$ cat config.mk
export PLATFORM = asap7
export DESIGN_NAME = pri_decoder_dispatch
export DESIGN_NICKNAME = d
export VERILOG_FILES = /design/src/rtl/pri_decoder_dispatch.sv
export SDC_FILE = /design/constraint.sdc
export NUM_CORES = 1
export LEC_CHECK = 0
export BUFFER_PORTS_ARGS = -buffer_cell BUFx4_ASAP7_75t_R
export CELL_PAD_IN_SITES_DETAIL_PLACEMENT = 0
export CELL_PAD_IN_SITES_GLOBAL_PLACEMENT = 1
export CORE_MARGIN = 0.5
export CORE_UTILIZATION = 42
export CORNER = TC
export CTS_BUF_LIST = BUFx4_ASAP7_75t_R BUFx8_ASAP7_75t_R
export CTS_CLUSTER_SIZE = 20
export DETAILED_ROUTE_END_ITERATION = 7
export HOLD_SLACK_MARGIN = 6.0
export PLACE_DENSITY_LB_ADDON = 0.1
export RECOVER_POWER = 25
export REMOVE_ABC_BUFFERS = 1
export SLEW_MARGIN = 20
export SYNTH_ARGS = -nofsm -noshare
export SYNTH_HDL_FRONTEND = slang
export SYNTH_SLANG_ARGS = --single-unit
$ cat constraint.sdc
# times in ps, capacitances in fF
create_clock -name clk -period 310 [get_ports clk]
set_clock_uncertainty 15 [all_clocks]
set_input_delay 46.5 -clock clk [delete_from_list [all_inputs] [get_ports clk]]
set_output_delay 46.5 -clock clk [all_outputs]
set_load 5 [all_outputs]
$ cat src/rtl/pri_decoder_dispatch.sv
// pri_decoder_dispatch: decodes an accepted code into a held one-hot grant released by ack or timeout
module pri_decoder_dispatch #(
  parameter int N       = 8,
  parameter int W       = 3,
  parameter int TIMEOUT = 15
) (
  input  logic         clk,
  input  logic         rst_n,
  input  logic         in_valid,
  input  logic [W-1:0] in_code,
  output logic         in_ready,
  output logic [N-1:0] out_onehot,
  output logic         out_valid,
  input  logic         out_ack,
  output logic         err_code,
  output logic         err_timeout
);
  typedef enum logic {IDLE, GRANT} state_t;
  localparam logic [W:0] NL = (W+1)'(N);
  localparam logic [7:0] TL = 8'(TIMEOUT - 1);
  state_t         state_q;
  logic [N-1:0]   onehot_q;
  logic           valid_q;
  logic           err_code_q;
  logic           err_to_q;
  logic [7:0]     cnt_q;
  // Grant FSM: capture code in IDLE, hold grant until ack or wait budget runs out
  always_ff @(posedge clk or negedge rst_n) begin
    if (!rst_n) begin
      state_q    <= IDLE;
      onehot_q   <= '0;
      valid_q    <= 1'b0;
      err_code_q <= 1'b0;
      err_to_q   <= 1'b0;
      cnt_q      <= '0;
    end else begin
      err_code_q <= 1'b0;
      err_to_q   <= 1'b0;
      case (state_q)
        IDLE: if (in_valid) begin
          if ({1'b0, in_code} < NL) begin
            state_q  <= GRANT;
            onehot_q <= N'(1) << in_code;
            valid_q  <= 1'b1;
            cnt_q    <= '0;
          end else begin
            err_code_q <= 1'b1;
          end
        end
        GRANT: if (out_ack || cnt_q == TL) begin
          state_q  <= IDLE;
          onehot_q <= '0;
          valid_q  <= 1'b0;
          cnt_q    <= '0;
          err_to_q <= !out_ack;
        end else begin
          cnt_q <= cnt_q + 8'd1;
        end
      endcase
    end
  end
  assign in_ready    = (state_q == IDLE);
  assign out_onehot  = onehot_q;
  assign out_valid   = valid_q;
  assign err_code    = err_code_q;
  assign err_timeout = err_to_q;
endmodule

Yosys cells after proc, flatten, opt, wreduce, memory -nomap -nowiden
Cells that the tools add are included.

operators by class
  bitwise gates (word level) = 1
  equal/unequal tests = 3
  shifts and indexed selects = 1
  $add $sub $neg = 1
  reduce and logical (&&, ||, !) cells = 3
  mux-type cells = 14

operators with widths
  operator               count
  $mux W8                4
  $pmux W8 S2            2
  $add A8 B1 Y8 const B  1
  $eq A8 B4 Y1 const B   1
  $shl A1 B3 Y8 const A  1
  $mux W1                6
  $pmux W1 S2            2
  $ne A2 B1 Y1 const B   1
  $ne A2 B2 Y1 const B   1
  $reduce_and A2 Y1      1
  $logic_not A1 Y1       1
  $logic_or A1 B1 Y1     1
  $not A1 Y1             1

word-level totals
  input bits = 7
  flip-flop bits (word level) = 19
  logic and storage cells = 28
  output and inout port bits = 12

Logic depth before layout (Yosys ltp)
Gate-level depths: netlist of the first run.

  word-level depth = 4
  gate-level depth with buffers = 5
  depth with buffers taken out = 4

Least setup slack after synthesis of the first run
Ideal clock, no wire load.

  path type = reg2reg
  start point = register state_q
  end point = register cnt_q[2]
  setup slack = 47.1 ps
  cell stages (with the launch flop) = 6
  data required time = 276.2 ps
  buffers on the path = 2
  setup time = 18.8 ps
  period minus slack after synthesis = 262.9 ps
  data arrival time = 229.1 ps
  path through = DFFASRHQNx1 -> BUFx3 -> OR2x2 -> AOI21x1 -> BUFx3 -> OA21x2

on the way
  cells in the longest elaborated chain, start to end = 2
  elaborated cells between the ends (all ways) = 3
  classes of those cells = 1 x eq/ne; 1 x mux; 1 x bitwise

RTL lines
  item                                                line  source
  from (decl)                                         21    state_t state_q;
  from (signal assigned)                              30    state_q <= IDLE;
  from (signal assigned)                              42    state_q <= GRANT;
  from (signal assigned)                              51    state_q <= IDLE;
  $not A1 Y1                                          -
  $pmux W8 S2 / $ne A2 B2 Y1 (equally long branches)  -
  to (signal assigned)                                57    cnt_q <= cnt_q + 8'd1;
  to (decl)                                           26    logic [7:0] cnt_q;

Parallel ways exist; a longest one is shown, timed or not.
A chain may end at the register's enable or synchronous reset.

Worst setup path after layout of the first run
  start point = register cnt_q[2]
  end point = register cnt_q[6]

on the way
  cells in the longest elaborated chain, start to end = 4
  elaborated cells between the ends (all ways) = 5
  classes of those cells = 1 x add/sub; 1 x eq/ne; 2 x mux; 1 x reduce/logical

RTL lines
  item                                                                   line  source
  parallel branches: the longest is 2 deep, another holds $add A8 B1 Y8  -
  $mux W8 (*)                                                            50    GRANT: if (out_ack || cnt_q == TL) begin
  $pmux W8 S2 (*)                                                        39    case (state_q)

Mark *: on every way between the ends.

==> qor.yml, run 1 <==
outcome:
  status: "finished, final reports clean"
routing:
  wl_per_cell_um: 1.34
  via_count: 995
  drt-total-wl_um: 237
  drc: 0
  drt_pre_antenna_iters: 3
  vias_per_cell: 5.62
  drt_iter0_markers: 50
  ant_nets: 0
grt:
  grt_max_degree: 20
  overflow: 0
  grt_pass1_wl_um: 402
  grtUsageTotal_pct: 7.17
  grt_pass1_vias: 942
synthesis:
  yosys.area.top_type: "DFFASRHQNx1"
  ys_ff_latch: 19
  syn_area_per_cell_um2: 0.146
  ys_types: 26
  synth_common_cells: "19 x DFFASRHQNx1, 17 x INVx1, 12 x AO21x1, 8 x AO32x1"
  synth_flop_cell: "DFFASRHQNx1"
  yosysMostFrequentCell: "DFFASRHQNx1"
  synth_warnings: 1
  syn_area_um2: 14.3
  synth_top_area_share_pct: 50.4
  async_flop_share_pct: 100
  synth_seq_area_share_pct: 50.4
  synth.area.top_cells: "DFFASRHQNx1 50%, AO21x1 7.3%, AO32x1 6.5%, INVx1 5.2%, OA211x2 3.3%"
  syn-instance-count: 98
power:
  power.static_leakage_uw: 0.0129
  power_uw: 140
  power.density_nw_per_um2: 7700
  ir_drop_v: 0.00408
sta:
  finalSetupViolCount: 0
  hold_violations: 0
  rsz0062_at_grt: "no"
  max_slew_margin_pct: 62.7
  slew_viol_final: 0
  layout_setup_ws_ps: 43.5
  finalCritPeriodShare_pct: 86.0
  max_freq_ghz: 3.75
  worst_slew_pin_slew_ps: 119
  period_needed_ps: 266
  setup_tns_ps: 0
final_layout:
  syn_to_final_growth_pct: 27.5
  seqCellArea_um2: 7.20
  nNetsFinal: 143
  fillerInstances: 191
  fin_cells: 177
  diodes: 0
  multi_input_area_um2: 5.79
  layout-drive-gt1-share_pct: 29.6
clocking:
  clockBufferDepth: 2
  clock-sinks: 19
  ctsHtreeMaxLevel: 1
  clk_latency_ps: 51
  ctsResizeCount: 0
  hold_buffers: 2
  cts_buffers: 3
  clkSlewWorstSetupHoldPaths_ps: 21
  root_buffer: "BUFx4"
  cts_tree: "done"
  postCtsSetupBuffers: 0
setup_path:
  cp.depth: 4
  crit_chain: "OR2x2, NOR2x1, AOI21x1, OA211x2"
  path_delay_family: "compound AO/OA/AOI/OAI gates"
  path_class: "register to register"
  cp_slowest_cell: "DFFASRHQNx1"
  endpoint_kind: "register"
  arrival_ps: 286
  crit_fanout: 17
  critPathBufInv: 0
  reg2reg_depth: 4
  worst_setup_path_start_kind: "register"
  slowest_delay_ps: 75
  worstPathRequired_ps: 330
floorplanning:
  pin_count: 19
  start_util_pct: 43.6
  die_h_um: 6.83
  core_area_um2: 32.8
  die_area_um2: 46.7
  dieWidth_um: 6.83
  rows: 21
placement:
  dp_cells: 171
  place.gp.congestion: 0.493
  dp_worst_setup_slack_ps: 44.7
  hpwl_um: 171
  port_buffers: 17
worst_hold_path:
  hold_depth: 2
  hold_class: "input pin to register"
job:
  maxCapViolations: 0
-- metal layers --
layer,routed length (um),GRT usage [%],up-vias
M5,10,3.30,0
M3,111,13.4,58
M2,97,16.9,530
M1,-,-,390
M6,0,0,0
M4,18,2.01,17
M7,0,0,-
-- power by group --
group	internal, uW	total [uW]	switching (uW)
Sequential	51.3	55.0	3.75
Clock	23.2	44.9	21.7
Combinational	16.5	40.2	23.7
Total	91.0	140	49.2
-- layout by cell type (no fill, tap or decap) --
| cell type | instances |
|---|---|
| AND3x1 | 3 |
| NOR2x1 | 3 |
| AO21x1 | 12 |
| TIEHIx1 | 19 |
| AOI211x1 | 1 |
| OA211x2 | 4 |
| OR2x2 | 4 |
| AND2x2 | 1 |
| NAND2x1 | 4 |
| XOR2x2 | 1 |
| BUFx3 | 1 |
| OA21x2 | 3 |
| INVx1 | 17 |
| AO32x1 | 8 |
| OR4x1 | 1 |
| BUFx2 | 2 |
| OR3x1 | 1 |
| BUFx4 | 21 |
| OA221x2 | 1 |
| AOI21x1 | 1 |
| XNOR2x2 | 1 |
| OAI21x1 | 4 |
| TIELOx1 | 1 |
| DFFASRHQNx1 | 19 |
| AND4x1 | 1 |
| OR4x2 | 1 |
-- worst paths after layout --
kind                                       start                     to  slack [ps]
min in group asynchronous                  rst_n   cnt_q[0]$_DFFE_PN0P_          24
max in group asynchronous                  rst_n   cnt_q[3]$_DFFE_PN0P_         233
setup reg to reg            cnt_q[2]$_DFFE_PN0P_   cnt_q[6]$_DFFE_PN0P_          44
hold reg to reg            out_valid$_DFFE_PN0P_  out_valid$_DFFE_PN0P_          56
hold / removal                          in_valid      state_q$_DFF_PN0_           9
setup / recovery            cnt_q[2]$_DFFE_PN0P_   cnt_q[6]$_DFFE_PN0P_          44
-- metrics by stage --
stage                     utilization (%)  hold slack [ps]  area (um2)
after CTS                            55.6             8.69        18.2
after global routing                 55.6             7.70        18.2
after global placement               53.9             41.3        17.7
after detailed placement             53.9             41.2        17.7
after floorplan                         -             10.3        14.6
final                                55.6             9.47        18.2
-- logic make-up after synthesis --
group / after synthesis / share of synthesized area [%]
AOI/OAI and AO/OA: 34 / 26.2
xor gates and xnor gates: 2 / 2.24
buffers and inverters: 22 / 8.47
DFF: 19 / 50.4
other: 2 / 0.612
and+or+nand+nor: 19 / 12.0
-- state kept, by name (all words and copies together), names as in the netlist --
name	count
err_timeout	1
out_valid	1
state_q	1
out_onehot	8
cnt_q	8
-- area by class of cell --
class,count,share of cell area (%)
Clock buffer,4,2.24
Tap cell,42,6.73
Multi-Input combinational cell,55,31.8
Tie cell,20,4.80
Timing Repair Buffer,20,10.8
Inverter,17,4.08
Sequential cell,19,39.6
Power figures use the tool's default switching activity.
==> run 2: changes to the inputs <==
Settings changed: ABC_AREA set to 1.
==> run 2 against run 1 <==
Fmax shrank 2.8%. Wire length grew 21%. Highest routed layer unchanged. Cell count increased by 22%. Setup slack worse by 7.6 ps. Clock-buffer cell count is the same. Critical path type unchanged. Area after synthesis increased by 24%. Synthesized cell count rose by 32%. Sequential share of layout area is 7.2 points lower. Core utilization up 0.13 points. Largest power group unchanged. Via count is 15% higher. Combinational power is 33% higher. Largest cell class is now multi-input combinational cells.
==> qor.yml, run 2 <==
grt:
  overflow: 0  # unchanged
  grtUsageTotal_pct: 6.82  # -0.35 points
  grt_pass1_vias: 1113  # +18%
  grt_max_degree: 20  # unchanged
  grt_pass1_wl_um: 492  # +22%
power:
  ir_drop_v: 0.00233  # -43%
  power.density_nw_per_um2: 6940  # -9.8%
  power_frac_comb_pct: 34.6  # +5.9 points
  switchingPower_uw: 62.1  # +26%
  power_switching_share_pct: 40.3  # +5.2 points
  pwr-share-seq_pct: 35.6  # -3.7 points
  power.static_leakage_uw: 0.0155  # +21%
  p_int_uw: 92.2  # +1.3%
  power_frac_clock_pct: 29.8  # -2.2 points
clocking:
  root_buffer: "BUFx4"
  clockBufferDepth: 2  # unchanged
  hold_buffers: 2  # unchanged
  ctsHtreeMaxLevel: 1  # unchanged
  ctsResizeCount: 0  # unchanged
  clk_latency_ps: 52  # about the same
  postCtsSetupBuffers: 0  # unchanged
  cts_tree: "done"
  cts_buffers: 3  # unchanged
  clock-sinks: 19  # unchanged
  clkSlewWorstSetupHoldPaths_ps: 22  # about the same
synthesis:
  async_flop_share_pct: 100  # unchanged
  synth_common_cells: "20 x INVx1, 19 x DFFASRHQNx1, 19 x NAND2x1, 13 x OAI21x1, 12 x NOR2x1"
  synth.area.top_cells: "DFFASRHQNx1 41%, NAND2x1 9.4%, NAND3x1 9.0%, OAI21x1 8.5%, NOR2x1 5.9%"
  synth_warnings: 1  # unchanged
  yosysMostFrequentCell: "INVx1"
  synth_flop_cell: "DFFASRHQNx1"
  syn-instance-count: 129  # +32%
  ys_ff_latch: 19  # unchanged
  synth_top_area_share_pct: 40.5  # -9.9 points
  ys_types: 23  # -12%
  syn_area_um2: 17.8  # +24%
  yosys.area.top_type: "DFFASRHQNx1"
  synth_seq_area_share_pct: 40.5  # -9.9 points
  syn_area_per_cell_um2: 0.138  # -5.5%
sta:
  layout_setup_ws_ps: 36.0  # -7.55 ps
  max_slew_margin_pct: 64.8  # +2.1 points
  period_needed_ps: 274  # +7.55 ps
  hold_violations: 0  # unchanged
  worst_slew_pin_slew_ps: 113  # -6.69 ps
  finalSetupViolCount: 0  # unchanged
  setup_tns_ps: 0  # unchanged
  holdWs_ps: 11.0  # +1.51 ps
  rsz0062_at_grt: "no"
  slew_viol_final: 0  # unchanged
  max_freq_ghz: 3.65  # -2.8%
  finalCritPeriodShare_pct: 88.4  # +2.4 points
setup_path:
  worst_setup_path_start_kind: "register"
  r2r_start: "cnt_q[3]$_DFFE_PN0P_"
  reg2reg_depth: 5  # +1
  endpoint_kind: "register"
  startpoint: "cnt_q[3]$_DFFE_PN0P_"
  path_class: "register to register"
  crit_fanout: 9  # -8
  arrival_ps: 294  # +8 ps
  worstPathRequired_ps: 330  # about the same
worst_hold_path:
  worst_hold_startpoint: "in_valid"
  hold_class: "input pin to register"
  hold_depth: 3  # +1
routing:
  drt_pre_antenna_iters: 2  # -1
  drt_iter0_markers: 30  # -40%
  wl_per_cell_um: 1.33  # -0.77%
  wl_m3_um: 136  # +23%
  via_count: 1148  # +15%
  drc: 0  # unchanged
  vias_per_cell: 5.31  # -5.5%
  ant_nets: 0  # unchanged
  wl_m2_um: 128  # +32%
  dr_wl_m4_um: 12  # -33%
  drt-total-wl_um: 287  # +21%
floorplanning:
  start_util_pct: 44.5  # +0.93 points
  pin_count: 19  # unchanged
  die_h_um: 7.51  # +9.9%
  rows: 23  # +9.5%
  dieWidth_um: 7.51  # +9.9%
  core_area_um2: 39.9  # +22%
  die_area_um2: 56.3  # +21%
placement:
  dpl-instance-area_um2: 21.7  # +23%
  port_buffers: 17  # unchanged
  place.gp.congestion: 0.494  # +0.16%
  dp_cells: 210  # +23%
  hpwl_um: 228  # +33%
  dp_worst_setup_slack_ps: 32.4  # -12.2 ps
final_layout:
  diodes: 0  # unchanged
  syn_to_final_growth_pct: 25.1
  fin_cells: 216  # +22%
  nNetsFinal: 178  # +24%
  layout-drive-gt1-share_pct: 24.1  # -5.5 points
  design_area_um2: 22.2  # +22%
  fillerInstances: 218  # +14%
  mostFrequentLayoutCells: "21 x BUFx4, 20 x INVx1, 19 x NAND2x1, 19 x DFFASRHQNx1, 19 x TIEHIx1"
  layout_commonest_cell: "BUFx4"
outcome:
  status: "finished, final reports clean"
job:
  maxCapViolations: 0  # unchanged
run 2: logic make-up after synthesis:
logic type	synth area share, %
and+or+nand+nor	35.1
buffers and inverters	7.47
other	0.492
DFF	40.5
xor gates and xnor gates	5.41
AOI/OAI and AO/OA	11.0
run 2: worst max-delay path, cell delays in order, from the launching register on:
cell and delay [ps]:
DFFASRHQNx1 82, NOR2x2 32, NAND2x1 23, OAI21x1 43, BUFx3 44, OAI22x1 16
run 2: power groups by stage:
stage	Sequential, uW	Clock (uW)	Combinational (uW)
final	55.0	46.0	53.3
after floorplan	58.4	0	34.9
after detailed placement	56.4	0	53.0
after global placement	56.3	0	52.8
after global routing	55.3	49.0	56.0
after CTS	55.0	46.7	53.6
run 2: final timing paths:
path	to	slack [ps]
setup / recovery	cnt_q[3]$_DFFE_PN0P_	36
max in group asynchronous	out_onehot[7]$_DFFE_PN0P_	233
min in group asynchronous	out_onehot[2]$_DFFE_PN0P_	23
setup reg to reg	cnt_q[3]$_DFFE_PN0P_	36
hold reg to reg	out_valid$_DFFE_PN0P_	44
hold / removal	cnt_q[6]$_DFFE_PN0P_	11
run 2: cell type report:
class | instances | area (um2) | area share (%)
clock buffers | 4 | 0.408 | 1.84
well taps | 46 | 1.34 | 6.03
flip-flops and latches | 19 | 7.20 | 32.4
multi-input cells | 82 | 9.16 | 41.2
inverters | 22 | 1.02 | 4.59
tie cells | 20 | 0.875 | 3.93
repair buffers | 23 | 2.23 | 10.0
run 2: layer usage:
metal	vias up	global-route usage, %	part of all wire (%)
M4	16	1.92	4.2
M1	468	-	-
M2	630	16.0	45
M3	34	13.0	47
M5	0	2.56	3.1
M6	0	0	0
M7	-	0	0
run 2: through the flow:
step                      utilization, %  power, uW
final                               55.7        154
after global routing                55.7        160
after CTS                           55.7        155
after detailed placement            54.3        109
after global placement              54.3        109
after floorplan                        -       93.3
